File: src/rtl/dcpu16_pkg.sv
// Shared definitions for the DCPU16 instruction sequencer: one-hot state
// encoding, basic opcodes, phase bus values and opcode-class masks.
package dcpu16_pkg;

    // One-hot state encoding
    localparam logic [5:0] ST_IDLE   = 6'b000001;
    localparam logic [5:0] ST_FETCHA = 6'b000010;
    localparam logic [5:0] ST_FETCHB = 6'b000100;
    localparam logic [5:0] ST_EXEC   = 6'b001000;
    localparam logic [5:0] ST_WBACK  = 6'b010000;
    localparam logic [5:0] ST_FAULT  = 6'b100000;

    typedef enum logic [5:0] {
        StIdle   = ST_IDLE,
        StFetchA = ST_FETCHA,
        StFetchB = ST_FETCHB,
        StExec   = ST_EXEC,
        StWback  = ST_WBACK,
        StFault  = ST_FAULT
    } state_e;

    // Basic opcodes
    localparam logic [3:0] OPC_SET = 4'h1;
    localparam logic [3:0] OPC_ADD = 4'h2;
    localparam logic [3:0] OPC_SUB = 4'h3;
    localparam logic [3:0] OPC_MUL = 4'h4;
    localparam logic [3:0] OPC_DIV = 4'h5;
    localparam logic [3:0] OPC_MOD = 4'h6;
    localparam logic [3:0] OPC_SHL = 4'h7;
    localparam logic [3:0] OPC_SHR = 4'h8;
    localparam logic [3:0] OPC_AND = 4'h9;
    localparam logic [3:0] OPC_BOR = 4'hA;
    localparam logic [3:0] OPC_XOR = 4'hB;
    localparam logic [3:0] OPC_IFE = 4'hC;
    localparam logic [3:0] OPC_IFN = 4'hD;
    localparam logic [3:0] OPC_IFG = 4'hE;
    localparam logic [3:0] OPC_IFB = 4'hF;

    // Phase bus values
    localparam logic [1:0] PHA_FA = 2'd0;
    localparam logic [1:0] PHA_FB = 2'd1;
    localparam logic [1:0] PHA_EX = 2'd2;
    localparam logic [1:0] PHA_WB = 2'd3;

    // Opcode-class masks, one bit per opcode value
    localparam logic [15:0] IS_IFX       = 16'hF000;  // IFE, IFN, IFG, IFB
    localparam logic [15:0] ILLEGAL_BASE = 16'h01E1;  // 0x0 and DIV/MOD/SHL/SHR

endpackage

File: src/rtl/dcpu16_tmo.sv
// Memory-phase stall timer: counts wait cycles and flags the cycle on which
// the STALL_TMO-th consecutive wait would complete.
module dcpu16_tmo #(
    parameter int unsigned STALL_TMO = 16
) (
    input  logic clk,
    input  logic rst,
    input  logic clr,
    input  logic run,
    output logic expired
);

    localparam int unsigned W = $clog2(STALL_TMO + 1);
    localparam logic [W-1:0] LIMIT = W'(STALL_TMO - 1);

    logic [W-1:0] cnt_q;

    // Count wait cycles, saturating at the limit; cleared whenever the phase ends
    always_ff @(posedge clk or posedge rst) begin
        if (rst) begin
            cnt_q <= '0;
        end else if (clr) begin
            cnt_q <= '0;
        end else if (run && (cnt_q != LIMIT)) begin
            cnt_q <= cnt_q + W'(1);
        end
    end

    assign expired = run & (cnt_q == LIMIT);

endmodule

File: src/rtl/dcpu16_alu_seq.sv
// DCPU16 instruction sequencer: steps FETCHA -> FETCHB -> EXEC -> WBACK,
// pulses the ALU enable and gates writeback.
// Define DCPU16_IFX_EN to compile in IFE/IFN/IFG/IFB evaluation and skip;
// without it those opcodes fault and skip is tied low.
module dcpu16_alu_seq
    import dcpu16_pkg::*;
#(
    parameter int unsigned STALL_TMO = 16
) (
    input  logic        clk,
    input  logic        rst,
    input  logic        inst_vld,
    output logic        inst_rdy,
    input  logic [3:0]  inst_opc,
    input  logic        mem_ack,
    input  logic [15:0] regA,
    input  logic [15:0] regB,
    output logic        alu_ena,
    output logic [3:0]  alu_opc,
    output logic [1:0]  pha,
    output logic        wb_en,
    output logic        skip,
    output logic        fault,
    output logic        busy
);

    state_e      state_q;
    logic [3:0]  alu_opc_q;
    logic [1:0]  pha_q;
    logic        alu_ena_q;
    logic        wb_en_q;
    logic        fault_q;
    logic        skip_q;
    logic        waiting;
    logic        tmo_clr;
    logic        tmo_exp;
    logic        illegal;

    // Memory phases are the only states that can stall on mem_ack
    assign waiting = state_q inside {StFetchA, StFetchB, StWback};
    assign tmo_clr = ~waiting | mem_ack;

    dcpu16_tmo #(
        .STALL_TMO (STALL_TMO)
    ) u_tmo (
        .clk     (clk),
        .rst     (rst),
        .clr     (tmo_clr),
        .run     (waiting),
        .expired (tmo_exp)
    );

`ifdef DCPU16_IFX_EN
    logic cond;

    // Branch condition on the EXEC-phase operands
    always_comb begin
        cond = 1'b0;
        case (alu_opc_q)
            OPC_IFE: cond = (regA == regB);
            OPC_IFN: cond = (regA != regB);
            OPC_IFG: cond = (regA > regB);
            OPC_IFB: cond = ((regA & regB) != 16'h0000);
            default: cond = 1'b0;
        endcase
    end

    assign illegal = ILLEGAL_BASE[inst_opc];
`else
    logic unused_regs;
    assign unused_regs = ^{regA, regB};
    assign skip_q      = 1'b0;
    assign illegal     = ILLEGAL_BASE[inst_opc] | IS_IFX[inst_opc];
`endif

    // Sequencer FSM with registered outputs
    always_ff @(posedge clk or posedge rst) begin
        if (rst) begin
            state_q   <= StIdle;
            alu_opc_q <= 4'h0;
            pha_q     <= PHA_FA;
            alu_ena_q <= 1'b0;
            wb_en_q   <= 1'b0;
            fault_q   <= 1'b0;
`ifdef DCPU16_IFX_EN
            skip_q    <= 1'b0;
`endif
        end else begin
            alu_ena_q <= 1'b0;
            unique case (state_q)
                StIdle: begin
                    if (inst_vld) begin
                        if (skip_q) begin
                            // Swallow the instruction following a failed IFx
`ifdef DCPU16_IFX_EN
                            skip_q <= 1'b0;
`endif
                        end else if (illegal) begin
                            state_q <= StFault;
                            fault_q <= 1'b1;
                        end else begin
                            alu_opc_q <= inst_opc;
                            pha_q     <= PHA_FA;
                            state_q   <= StFetchA;
                        end
                    end
                end
                StFetchA: begin
                    if (mem_ack) begin
                        state_q <= StFetchB;
                        pha_q   <= PHA_FB;
                    end else if (tmo_exp) begin
                        state_q <= StFault;
                        fault_q <= 1'b1;
                    end
                end
                StFetchB: begin
                    if (mem_ack) begin
                        state_q   <= StExec;
                        pha_q     <= PHA_EX;
                        alu_ena_q <= ~IS_IFX[alu_opc_q];
                    end else if (tmo_exp) begin
                        state_q <= StFault;
                        fault_q <= 1'b1;
                    end
                end
                StExec: begin
`ifdef DCPU16_IFX_EN
                    if (IS_IFX[alu_opc_q]) begin
                        state_q <= StIdle;
                        skip_q  <= ~cond;
                    end else
`endif
                    begin
                        state_q <= StWback;
                        pha_q   <= PHA_WB;
                        wb_en_q <= 1'b1;
                    end
                end
                StWback: begin
                    if (mem_ack) begin
                        state_q <= StIdle;
                        wb_en_q <= 1'b0;
                    end else if (tmo_exp) begin
                        state_q <= StFault;
                        fault_q <= 1'b1;
                        wb_en_q <= 1'b0;
                    end
                end
                StFault: begin
                    fault_q <= 1'b1;
                end
                default: begin
                    state_q <= StFault;
                    fault_q <= 1'b1;
                    wb_en_q <= 1'b0;
                end
            endcase
        end
    end

    assign inst_rdy = (state_q == StIdle);
    assign busy     = (state_q != StIdle);
    assign alu_ena  = alu_ena_q;
    assign alu_opc  = alu_opc_q;
    assign pha      = pha_q;
    assign wb_en    = wb_en_q;
    assign skip     = skip_q;
    assign fault    = fault_q;

endmodule

File: config.mk
export PLATFORM = ihp-sg13g2
export DESIGN_NAME = dcpu16_alu_seq
export DESIGN_NICKNAME = d
export VERILOG_FILES = /design/src/rtl/dcpu16_pkg.sv /design/src/rtl/dcpu16_tmo.sv /design/src/rtl/dcpu16_alu_seq.sv
export SDC_FILE = /design/constraint.sdc
export NUM_CORES = 1
export LEC_CHECK = 0
export BUFFER_PORTS_ARGS = -buffer_cell sg13g2_buf_1
export CORE_MARGIN = 20
export CORE_UTILIZATION = 44
export CTS_CLUSTER_DIAMETER = 150
export DETAILED_ROUTE_END_ITERATION = 7
export PLACE_DENSITY = 0.73
export SLEW_MARGIN = 10
export SYNTH_ARGS = -nofsm -noshare
export SYNTH_HDL_FRONTEND = slang
export SYNTH_SLANG_ARGS = --single-unit
File: constraint.sdc
create_clock -name clk -period 0.9 [get_ports clk]
set_input_delay 0.09 -clock clk [delete_from_list [all_inputs] [get_ports clk]]
set_output_delay 0.09 -clock clk [all_outputs]
set_load 0.01 [all_outputs]
Word-level counts from Yosys, hierarchy flattened
Memory sizes are Yosys's and may differ from the RTL's.
Cells that the tools add are included.
{"block": "op_classes", "addsub": 1, "order_cmp": 2, "n_eq_ne": 17, "muxes": 27, "n_bitwise": 9, "reduce_logical": 11}
{"op": "$mux W6", "count": 6}
{"op": "$pmux W6 S6", "count": 1}
{"op": "$mux W1", "count": 11}
{"op": "$lt A4 B5 Y1 const B", "count": 2}
{"op": "$mux W5", "count": 2}
{"op": "$ne A2 B2 Y1 const B", "count": 5}
{"op": "$reduce_and A5 Y1", "count": 2}
{"op": "$mux W2", "count": 4}
{"op": "$pmux W2 S4", "count": 1}
{"op": "$eq A6 B1 Y1 const B", "count": 1}
{"op": "$eq A6 B2 Y1 const B", "count": 1}
{"op": "$eq A6 B3 Y1 const B", "count": 1}
{"op": "$eq A6 B4 Y1 const B", "count": 1}
{"op": "$eq A6 B5 Y1 const B", "count": 1}
{"op": "$eq A6 B6 Y1 const B", "count": 1}
{"op": "$ne A6 B1 Y1 const B", "count": 1}
{"op": "$not A1 Y1", "count": 6}
{"op": "$pmux W1 S3", "count": 2}
{"op": "$add A5 B1 Y5 const B", "count": 1}
{"op": "$eq A5 B4 Y1 const B", "count": 1}
{"op": "$ne A5 B4 Y1 const B", "count": 1}
{"op": "$ne A2 B1 Y1 const B", "count": 2}
{"op": "$reduce_and A2 Y1", "count": 2}
{"op": "$reduce_bool A4 Y1", "count": 1}
{"op": "9 further kinds", "count": 10}
{"block": "totals", "register_bits": 20, "romBits": 48, "inputBits": 40, "out_inout_bits": 12, "word_cells": 77, "n_memories": 3}
{"name": "(name not given)", "words": 16, "width": 1, "rd": 1, "rd_ports_with_merged_regs": 0, "write_ports": 0, "line_no": "dcpu16_alu_seq.sv:121", "source": "alu_ena_q <= ~IS_IFX[alu_opc_q];"}
{"name": "(name not given)", "words": 16, "width": 1, "rd": 1, "rd_ports_with_merged_regs": 0, "write_ports": 0, "line_no": "dcpu16_alu_seq.sv:73", "source": "assign illegal = ILLEGAL_BASE[inst_opc] | IS_IFX[inst_opc];"}
{"name": "(name not given)", "words": 16, "width": 1, "rd": 1, "rd_ports_with_merged_regs": 0, "write_ports": 0, "line_no": "dcpu16_alu_seq.sv:73"}

Logic depth before layout (Yosys ltp)
Gate-level depths: netlist of run 1.
{"block": "depth", "ltp_word": 6, "ltp_mapped": 7, "ltp_nobuf": 6}

By module
From an unflattened synthesis of run 1, not the netlist that was laid out.
{"block": "hier_totals", "hier_cells": 121, "hier_area_um2": 2030.2}
{"module": "dcpu16_alu_seq", "n_inst": 1, "cells_each": 94, "area_each_um2": 1585.7, "seq_area_each_um2": 734.8}
{"module": "dcpu16_tmo", "n_inst": 1, "cells_each": 27, "area_each_um2": 444.5, "seq_area_each_um2": 244.9}

Worst setup path before layout of run 1
No wires, ideal clock.
{"block": "synth_path", "path_kind": "reg-to-reg", "from": "register state_q[2]", "to": "register pha_q[1] (netlist: pha[1])", "setup_time_ps": 127, "arrival_time_ps": 873, "slack_ps": -99, "stages_incl_launch_ff": 8, "synth_period_minus_slack_ps": 999, "path_cell_list": "dfrbpq_1 -> buf_8 -> nor4_2 -> and2_2 -> inv_4 -> a221oi_1 -> and2_1 -> a22oi_1"}
{"block": "synth_via", "elab_chain_len": 3, "elab_cells_between_ends": 11}
{"element": "start, declared", "line_no": "dcpu16_alu_seq.sv:27", "source": "state_e state_q;"}
{"element": "start signal, assigned", "line_no": "dcpu16_alu_seq.sv:79", "source": "state_q <= StIdle;"}
{"element": "start signal, assigned", "line_no": "dcpu16_alu_seq.sv:99", "source": "state_q <= StFault;"}
{"element": "start signal, assigned", "line_no": "dcpu16_alu_seq.sv:104", "source": "state_q <= StFetchA;"}
{"element": "$eq A6 B1 Y1 *"}
{"element": "net inst_rdy", "line_no": "dcpu16_alu_seq.sv:13", "source": "output logic inst_rdy,"}
{"element": "$ne A2 B2 Y1 (no source line) or $reduce_bool A4 Y1 (tied branches)"}
{"element": "$reduce_and A5 Y1 (no source line)"}
{"element": "end signal, assigned", "line_no": "dcpu16_alu_seq.sv:81", "source": "pha_q <= PHA_FA;"}
{"element": "end signal, assigned", "line_no": "dcpu16_alu_seq.sv:103", "source": "pha_q <= PHA_FA;"}
{"element": "end signal, assigned", "line_no": "dcpu16_alu_seq.sv:111", "source": "pha_q <= PHA_FB;"}
{"element": "end, declared", "line_no": "dcpu16_alu_seq.sv:29", "source": "logic [1:0] pha_q;"}
The timed path passes the listed nets; every way through them passes the cells marked *.
A chain may end at the register's enable or synchronous reset.

Worst setup path in the final report of run 1
{"block": "layout_path", "from": "register state_q[2]", "to": "register state_q[0]"}
{"block": "layout_via", "elab_chain_len": 6, "elab_cells_between_ends": 16}
{"element": "$eq A6 B2 Y1 (tied with other cells)", "line_no": "dcpu16_alu_seq.sv:40, dcpu16_alu_seq.sv:90"}
{"element": "$reduce_bool A3 Y1", "line_no": "dcpu16_alu_seq.sv:40", "source": "assign waiting = state_q inside {StFetchA, StFetchB, StWback};"}
{"element": "$and A1 B1 Y1", "line_no": "dcpu16_tmo.sv:29", "source": "assign expired = run & (cnt_q == LIMIT);"}
{"element": "$mux W6"}
{"element": "$mux W6, on equally long branches"}
{"element": "$pmux W6 S6", "line_no": "dcpu16_alu_seq.sv:90", "source": "unique case (state_q)"}
Several ways; a longest one is shown, not always the timed one.

==> impl_metrics.tcl, run 1 <==
set metrics [dict create \
    maxCapViolations 0 \
    antennaDiodeCount 0 \
    syn_avg_cell_area_um2 16.70 \
    finalHoldViolations 0 \
    synth-seq-cells 20 \
    crit_fanout 5 \
    seqCellArea_um2 990.7 \
    max_stage_delay_ns 0.22 \
    grt_pass1_vias 1095 \
    yosys_warnings 1 \
    grt_pass1_wl_um 6501 \
    cp_top_family "simple AND/OR/NAND/NOR gates" \
    violations "setup timing" \
    endpoint_kind "flop" \
    comb_power_share_pct 13.2 \
    clk_pin_slew_ns 0.07 \
    cp_num_buf_inv 2 \
    setup_ws_ns -0.1308 \
    synthSimpleGateAreaFrac_pct 27.95 \
    drc 0 \
    finalSetupViolations 18 \
    drt_iter0_markers 57 \
    core-area_um2 4287 \
    drt_first_pass_iters 4 \
    grt_max_degree 9 \
    wire_per_inst_um 21.25 \
    worst_setup_path_start_kind "flop" \
    place.gp.congestion 0.5490 \
    path_class "reg -> reg" \
    ant_nets 0 \
    dieArea_um2 11490 \
    switching_share_pct 18.56 \
    tns_ns -1.787 \
    final_util_pct 60.47 \
    pwr-share-clk_pct 18.5 \
    synth_area_leader_cell "dfrbpq_1" \
    tap_cells 0 \
    cts_buffer_depth 2 \
    dpl.hpwl_um 3217 \
    p_leak_uw 0.1225 \
    nNetsFinal 230 \
    fin_skew_ns 0.008735 \
    stdcell_count 191 \
    rows 17 \
    dieWidth_um 107.2 \
    syn_nets 159 \
    die_h_um 107.2 \
    timing.hold.ws_ns 0.1018 \
    worst-slew-pin-transition_ns 0.1857 \
    track_usage_pct 5.312 \
    worstPathRequired_ns 0.98 \
    synthTopCellsByArea "dfrbpq_1, nor2_1, nor2b_1" \
    synth_xor_area_share_pct 2.192 \
    pre_cts_slack_ns -0.1158 \
    arrival_ns 1.11 \
    hold_path_class "in -> reg" \
    cts_sinks 20 \
    p_int_uw 1482 \
    fillers 217 \
    io_pins 52 \
    synth_compound_area_share_pct 9.765 \
    synth_comb_area_leader "simple AND/OR/NAND/NOR gates" \
    dpl.cell_count 174 \
    cts_root_buf "buf_2" \
    port_buffers 18 \
    synthToLayoutAreaGrowth_pct 30.50 \
    cts_inserted_buffers 5 \
    power.net_switching_uw 337.8 \
    antenna_found_initial 0 \
    dr_total_vias 1072 \
    rsz0062_at_grt "true" \
    htree_levels 2 \
    insertion_delay_ns 0.19 \
    initial_core_util_pct 46.34 \
    yosysSeqAreaShare_pct 49.32 \
    drv_fanout 0 \
    p_per_area_nw_per_um2 701.9 \
    worstPathCellList "buf_2 -> or2_2 -> buf_1 -> or4_1 -> a21oi_1 -> a21o_1" \
    ir_worst_vdd_mv 7.930 \
    gr-total-overflow 0 \
    critPathSlowestCell "dfrbpq_2" \
    synth.distinct_cells 35 \
    cts_tree "built" \
    status "finished with violations" \
    muxShareOfSynthArea_pct 4.658 \
    viasPerCell 5.613 \
    synth.top_cell.area_share_pct 49.32 \
    synth_area_um2 1987 \
    relSlewSlack_pct 92.59 \
    finalMaxSlewViolations 0 \
    fmax_mhz 970.1 \
    routed_wl_um 4059 \
    fin_crit_ns 1.031 \
    post-route-period-util_pct 114.5 \
    multi_input_area_um2 956.2 \
    syn_inst 119 \
    drive_above_1_share_pct 23.04 \
    seq_power_share_pct 68.3 \
]
## worst reg2reg max path, stage delays in order, from the launching register on
cell	delay, ns
dfrbpq_2	0.22
buf_2	0.10
or2_2	0.15
buf_1	0.08
or4_1	0.19
a21oi_1	0.08
a21o_1	0.08
## cells in the final DEF (no fill, tap or decap), drive strengths merged
cell type  count
buf           75
a22oi          4
nand2b         3
nand2          6
or2            4
inv           10
mux2           5
dfrbpq        20
a221oi         2
or3            2
nand3b         1
xor2           1
tielo          1
and2           4
nor2b          9
or4            2
nand3          3
o21ai          6
nor2          14
nor4           3
xnor2          2
a21oi          6
and3           2
a21o           1
nand4          1
nor3           4
## cells in the mapped netlist (all sizes together)
library cell and n:
a21o 1, tielo 1, nor4 3, a22oi 4, nor2 14, buf 3, a221oi 2, mux2 5
a21oi 6, inv 10, and2 4, and3 2, nand3b 1, nand4 1, xor2 1, xnor2 2
or2 4, o21ai 6, nor3 4, nand2 6, or3 2, dfrbpq 20, or4 2, nor2b 9
nand2b 3, nand3 3
## registers in the layout (all words and copies together) (netlist names)
name	cells
alu_ena	1
u_tmo.cnt_q	5
alu_opc	4
pha	2
wb_en	1
state_q	6
fault	1
## metrics by stage
stage / power, uW / cell area, um2
2_1_floorplan: 1424 / 1999
3_3_place_gp: 1482 / 2386
3_5_place_dp: 1481 / 2386
4_1_cts: 1813 / 2517
5_1_grt: 1888 / 2593
6_report: 1820 / 2593
## cell families after synthesis
group | after synthesis
AND/OR/NAND/NOR | 58
XOR/XNOR | 3
AO/OA/AOI/OAI | 19
flip-flops | 20
buffers and inverters | 13
multiplexers | 5
other | 1
## repair_timing
item | CTS | global route
resized for setup | 12 | 7
setup buffers | 5 | 6
pin swaps | 12 | 9
setup endpoints to repair | 18 | 21
hold buffers | 0 | 0
## worst paths after layout
path	startpoint	endpoint	slack (ns)	depth (start not counted)
max	state_q[2]$_DFFE_PP0P_	state_q[0]$_DFFE_PP1P_	-0.13	6
min	inst_opc[3]	alu_opc[3]$_DFFE_PP0P_	0.10	2
max reg2reg	state_q[2]$_DFFE_PP0P_	state_q[0]$_DFFE_PP1P_	-0.13	6
min reg2reg	pha[1]$_DFFE_PP0P_	pha[1]$_DFFE_PP0P_	0.29	2
max in group asynchronous	rst	alu_opc[2]$_DFFE_PP0P_	0.46	3
min in group asynchronous	rst	state_q[3]$_DFFE_PP0P_	0.23	2
## layout make-up
cell class	count	share of cell area, %
clock buffers	8	2.589
inverters	10	2.309
multi-input cells	85	36.88
flip-flops and latches	20	38.21
tie cells	1	0.2799
repair buffers	67	19.73
## power by group through the flow
stage | combinational, uW | clock [uW] | sequential (uW)
global placement | 226 | 0 | 1260
floorplan | 169 | 0 | 1260
global route | 272 | 373 | 1240
CTS | 231 | 343 | 1240
detailed placement | 225 | 0 | 1260
finish | 241 | 337 | 1240
## layer usage
layer | vias to the layer above | routed length (um) | global-route usage (%)
Metal4 | 0 | 95 | 0
Metal3 | 25 | 1729 | 8.067
Metal5 | - | 0 | 0
Metal1 | 564 | - | -
Metal2 | 483 | 2235 | 13.93
No activity file was read; power rests on OpenSTA's default activity.
==> run 2: changes to the inputs <==
--- a/config.mk
+++ b/config.mk
@@ -6,6 +6,7 @@
 export NUM_CORES = 1
 export LEC_CHECK = 0
 export BUFFER_PORTS_ARGS = -buffer_cell sg13g2_buf_1
+export CAP_MARGIN = 25
 export CORE_MARGIN = 20
 export CORE_UTILIZATION = 44
 export CTS_CLUSTER_DIAMETER = 150
==> constraint.sdc (replaced) <==
create_clock -name clk -period 0.9 [get_ports clk]
set_input_delay 0.09 -clock clk [delete_from_list [all_inputs] [get_ports clk]]
set_output_delay 0.09 -clock clk [all_outputs]
set_load 0.1 [all_outputs]
==> run 2 against run 1 <==
  * The run still ends with setup timing unresolved
  * Hold slack worse by 0.010 ns
  * Clock power is essentially flat
  * Wire length grew 16%
  * Global-route usage is 0.18 points higher
  * Fmax down 12%
  * Critical path type unchanged
  * Highest routed layer unchanged
==> impl_metrics.tcl, run 2 (synthesis results as in run 1) <==
set metrics [dict create \
    tns_ns -3.578 \
    largest_reg_flops 6 \
    final_cell_mix "buf_1, buf_2, dfrbpq_1, nor2_1, nor2b_1" \
    core-area_um2 4287 \
    rsz0062_at_grt "true" \
    violations "setup timing" \
    drt_iter0_markers 121 \
    seqCellArea_um2 990.7 \
    nNetsFinal 238 \
    tap_cells 0 \
    cts_buffer_depth 2 \
    track_usage_pct 5.490 \
    viasPerCell 6.156 \
    crit_start "state_q[2]$_DFFE_PP0P_" \
    worst-slew-pin-transition_ns 0.2542 \
    fin_skew_ns 0.004333 \
    cts_tree "built" \
    htree_levels 2 \
    path_class "reg -> reg" \
    hold_depth 2 \
    worstPathRequired_ns 0.97 \
    metal4_usage_pct 0 \
    finalHoldViolations 0 \
    r2r_cells 6 \
    drv_fanout 0 \
    grt_max_degree 9 \
    fin_crit_ns 1.171 \
    clk_pin_slew_ns 0.06 \
    setup_ws_ns -0.2710 \
    routed_wl_um 4708 \
    grt_pass1_wl_um 6804 \
    r2r-start "state_q[2]$_DFFE_PP0P_" \
    insertion_delay_ns 0.19 \
    top_register "state_q" \
    grt_util_metal3_pct 8.295 \
    wire_per_inst_um 23.66 \
    dieWidth_um 107.2 \
    antenna_found_initial 0 \
    drt_first_pass_iters 4 \
    drc 0 \
    grt_use_metal2_pct 14.45 \
    r2r_slack_ns -0.27 \
    critPathSlowestCell "dfrbpq_2" \
    dpl.cell_count 175 \
    final_util_pct 65.59 \
    status "finished with violations" \
    p_leak_uw 0.1163 \
    hold_path_class "in -> reg" \
    initial_core_util_pct 46.34 \
    cp_num_buf_inv 1 \
    maxCapViolations 0 \
    endpoint_kind "flop" \
    ctsHoldBuffers 0 \
    rows 17 \
    gr-total-overflow 0 \
    multi_input_area_um2 945.3 \
    grt_pass1_vias 1075 \
    finalMaxSlewViolations 0 \
    worst_setup_path_start_kind "flop" \
    stdcell_count 199 \
    ant_nets 0 \
    post-route-period-util_pct 130.1 \
    place.gp.congestion 0.5359 \
    top_usage_layer "Metal2" \
    max_stage_delay_ns 0.22 \
    cts_sinks 20 \
    dieArea_um2 11490 \
    crit_fanout 5 \
    relSlewSlack_pct 89.86 \
    dpl.hpwl_um 3145 \
    arrival_ns 1.24 \
    r2r-end "pha[1]$_DFFE_PP0P_" \
    p_per_area_nw_per_um2 695.6 \
    dr_total_vias 1225 \
    min_to "alu_opc[0]$_DFFE_PP0P_" \
    cp_top_family "simple AND/OR/NAND/NOR gates" \
    antennaDiodeCount 0 \
    ir_worst_vdd_mv 7.653 \
    finalSetupViolations 21 \
    worstPathCellList "nor4_2 -> and2_2 -> inv_8 -> a221oi_1 -> and2_1 -> a22oi_1" \
    die_h_um 107.2 \
    drive_above_1_share_pct 31.66 \
    min_from "inst_opc[0]" \
    io_pins 52 \
    synthToLayoutAreaGrowth_pct 41.55 \
    cts_inserted_buffers 5 \
    cts_root_buf "buf_2" \
    port_buffers 18 \
    layout_commonest_cell "buf_1" \
    fmax_mhz 854.0 \
    timing.hold.ws_ns 0.09142 \
    fillers 197 \
]
==> run 2: final cells by class <==
cell class	count	share of cell area [%]
flip-flops and latches	20	35.23
multi-input cells	85	33.61
repair buffers	75	26.00
inverters	10	2.516
clock buffers	8	2.387
tie cells	1	0.2581
==> run 2: routing by layer <==
layer,up-vias,routed length [um]
Metal5,-,0
Metal1,582,-
Metal3,81,1945
Metal2,562,2348
Metal4,0,414
==> run 2: power by group <==
part / internal, uW / switching, uW
logic: 137 / 232
clock network: 148 / 192
registers: 1220 / 25.6
total: 1510 / 449
==> run 2: worst max-delay path by stage <==
stage | to | slack, ns | cells after the start
2_1_floorplan | pha[1]$_DFFE_PP0P_ | -0.31 | 7
3_5_place_dp | pha[0]$_DFFE_PP0P_ | -0.13 | 6
4_1_cts | pha[1]$_DFFE_PP0P_ | -0.16 | 6
3_3_place_gp | pha[0]$_DFFE_PP0P_ | -0.09 | 5
5_1_grt | pha[1]$_DFFE_PP0P_ | -0.30 | 6
6_report | pha[1]$_DFFE_PP0P_ | -0.27 | 6
==> run 2: metrics by stage <==
stage / area [um2] / total power, uW / setup slack [ns]
global route: 2812 / 2031 / -0.3012
CTS: 2660 / 1891 / -0.1631
finish: 2812 / 1956 / -0.2710
detailed placement: 2459 / 1562 / -0.1307
floorplan: 2007 / 1494 / -0.3081
global placement: 2459 / 1553 / -0.08601
==> run 2: repair_timing <==
action | CTS | global route
pin swaps | 12 | 15
setup buffers | 6 | 14
gates resized for setup | 13 | 18
setup endpoints to repair | 19 | 22
==> run 3: changes to the inputs <==
--- a/config.mk
+++ b/config.mk
@@ -7,10 +7,12 @@
 export LEC_CHECK = 0
 export BUFFER_PORTS_ARGS = -buffer_cell sg13g2_buf_1
 export CAP_MARGIN = 25
+export CORE_ASPECT_RATIO = 0.9
 export CORE_MARGIN = 20
 export CORE_UTILIZATION = 44
 export CTS_CLUSTER_DIAMETER = 150
 export DETAILED_ROUTE_END_ITERATION = 7
+export MAX_ROUTING_LAYER = Metal4
 export PLACE_DENSITY = 0.73
 export SLEW_MARGIN = 10
 export SYNTH_ARGS = -nofsm -noshare
==> run 3 against run 2 <==
  * The flow still finishes with violations (setup timing)
  * Cell count is 4.0% lower
  * Combinational power is 2% lower
  * Worst setup slack better by 0.12 ns
  * Sequential share of layout area is 0.98 points higher
  * Clock skew is 0.00098 ns higher
  * Via count is 8.2% lower
  * Sequential cell count stayed put
  * Total power is 5.4% higher
==> impl_metrics.tcl, run 3 (synthesis results as in run 1) <==
set metrics [dict create \
    status "finished with violations" \
    violations "setup timing" \
    setup_ws_ns -0.1505 \
    r2r_slack_ns -0.15 \
    r2r_cells 6 \
    r2r-end "pha[1]$_DFFE_PP0P_" \
    dr_wl_metal4_um 271 \
    drive_above_1_share_pct 31.94 \
    pre_cts_slack_ns -0.1558 \
    crit_fanout 4 \
    dieWidth_um 110.8 \
    finalMaxSlewViolations 0 \
    layout_commonest_cell "buf_1" \
    arrival_ns 1.12 \
    worst_setup_path_start_kind "flop" \
    dpl.cell_count 176 \
    p_leak_uw 0.1152 \
    wl_metal3_um 1795 \
    timing.hold.ws_ns 0.1059 \
    ant_nets 0 \
    tap_cells 0 \
    cts_sinks 20 \
    hold_depth 2 \
    grt_pass1_wl_um 6717 \
    viasPerCell 5.885 \
    critPathSlowestCell "dfrbpq_2" \
    min_from "inst_opc[3]" \
    path_class "reg -> reg" \
    ir_worst_vdd_mv 7.013 \
    core-area_um2 4267 \
    synthToLayoutAreaGrowth_pct 37.99 \
    insertion_delay_ns 0.19 \
    top_register "state_q" \
    port_buffers 18 \
    drt_first_pass_iters 4 \
    relSlewSlack_pct 91.19 \
    cts_buffer_depth 2 \
    wl_metal2_um 2199 \
    drc 0 \
    nNetsFinal 230 \
    place.gp.congestion 0.6491 \
    routed_wl_um 4266 \
    initial_core_util_pct 46.56 \
    gr-total-overflow 0 \
    grt_pass1_vias 1072 \
    stdcell_count 191 \
    post-route-period-util_pct 116.7 \
    min_to "alu_opc[3]$_DFFE_PP0P_" \
    final_cell_mix "buf_1, buf_2, dfrbpq_1, inv_1" \
    clk_pin_slew_ns 0.04 \
    dr_total_vias 1124 \
    drv_fanout 0 \
    r2r-start "state_q[4]$_DFFE_PP0P_" \
    cts_tree "built" \
    fillers 208 \
    largest_reg_flops 6 \
    worstPathCellList "nor4_2 -> and2_2 -> inv_8 -> a221oi_1 -> and2_1 -> a22oi_1" \
    worst-slew-pin-transition_ns 0.2209 \
    antennaDiodeCount 0 \
    endpoint_kind "flop" \
    maxCapViolations 0 \
    seqCellArea_um2 992.5 \
    dpl.hpwl_um 3318 \
    htree_levels 2 \
    fin_skew_ns 0.005309 \
    die_h_um 103.8 \
    p_per_area_nw_per_um2 752.2 \
    max_stage_delay_ns 0.20 \
    fmax_mhz 952.0 \
    finalSetupViolations 18 \
    worstPathRequired_ns 0.96 \
    wire_per_inst_um 22.34 \
    grt_max_degree 9 \
    fin_crit_ns 1.050 \
    hold_path_class "in -> reg" \
    finalHoldViolations 0 \
    dieArea_um2 11500 \
    track_usage_pct 7.587 \
    drt_iter0_markers 53 \
    multi_input_area_um2 954.4 \
    cts_root_buf "buf_4" \
    rsz0062_at_grt "true" \
    io_pins 52 \
    cts_inserted_buffers 5 \
    antenna_found_initial 0 \
    rows 16 \
]
-- run 3: changes by cell type in the layout (fill, tap and decap cells not counted), sizes merged --
cell | before | now
buf | 83 | 75
-- run 3: metrics by stage --
stage          total power (uW)  utilization [%]  instance area, um2  setup TNS [ns]
2_1_floorplan              1494                -                2007          -2.415
3_3_place_gp               1568            58.08                2478          -1.032
3_5_place_dp               1574            58.08                2478          -1.614
4_1_cts                    2021            61.73                2635          -1.764
5_1_grt                    2148            64.24                2742          -3.170
6_report                   2062            64.24                2742          -1.863
-- run 3: layout make-up --
| type | count | area share, % |
|---|---|---|
| Clock buffer | 8 | 3.441 |
| Inverter | 10 | 2.449 |
| Multi-Input combinational cell | 85 | 34.81 |
| Sequential cell | 20 | 36.20 |
| Tie cell | 1 | 0.2647 |
| Timing Repair Buffer | 67 | 22.83 |
-- run 3: timing repair --
action | in CTS | in global routing
setup buffers | 3 | 6
gates resized for setup | 9 | 19
endpoints found under the setup margin | 21 | 22
pin swaps | 9 | 17
hold buffers | 0 | 0
hold endpoints to repair | 0 | 0
-- run 3: worst max-delay path, delay by kind of cell (launching register included) --
family | cells | cell delay [ns]
buffers and inverters | 1 | 0.03
AND/OR/NAND/NOR | 3 | 0.48
flip-flops | 1 | 0.20
AO/OA/AOI/OAI | 2 | 0.21
-- run 3: report_power, final --
part	total, uW	switching [uW]	internal, uW
Combinational	362	207	155
Clock	444	202	242
Sequential	1260	27.5	1230
Total	2060	436	1630
-- run 3: worst max-delay path by stage --
stage / end / start / cells after the start / slack (ns)
floorplan: pha[1]$_DFFE_PP0P_ / state_q[2]$_DFFE_PP0P_ / 7 / -0.31
global placement: fault$_DFFE_PP0P_ / state_q[2]$_DFFE_PP0P_ / 5 / -0.11
detailed placement: fault$_DFFE_PP0P_ / state_q[2]$_DFFE_PP0P_ / 5 / -0.16
CTS: inst_rdy / state_q[1]$_DFFE_PP0P_ / 4 / -0.15
global route: pha[1]$_DFFE_PP0P_ / state_q[4]$_DFFE_PP0P_ / 6 / -0.23
finish: pha[1]$_DFFE_PP0P_ / state_q[4]$_DFFE_PP0P_ / 6 / -0.15
-- run 3: per-layer routing --
metal	vias to the layer above	part of all wire (%)	GRT usage [%]
Metal1	571	-	-
Metal2	502	52	14.55
Metal3	51	42	7.929
Metal4	0	6.4	0.1691
Metal5	-	0	-
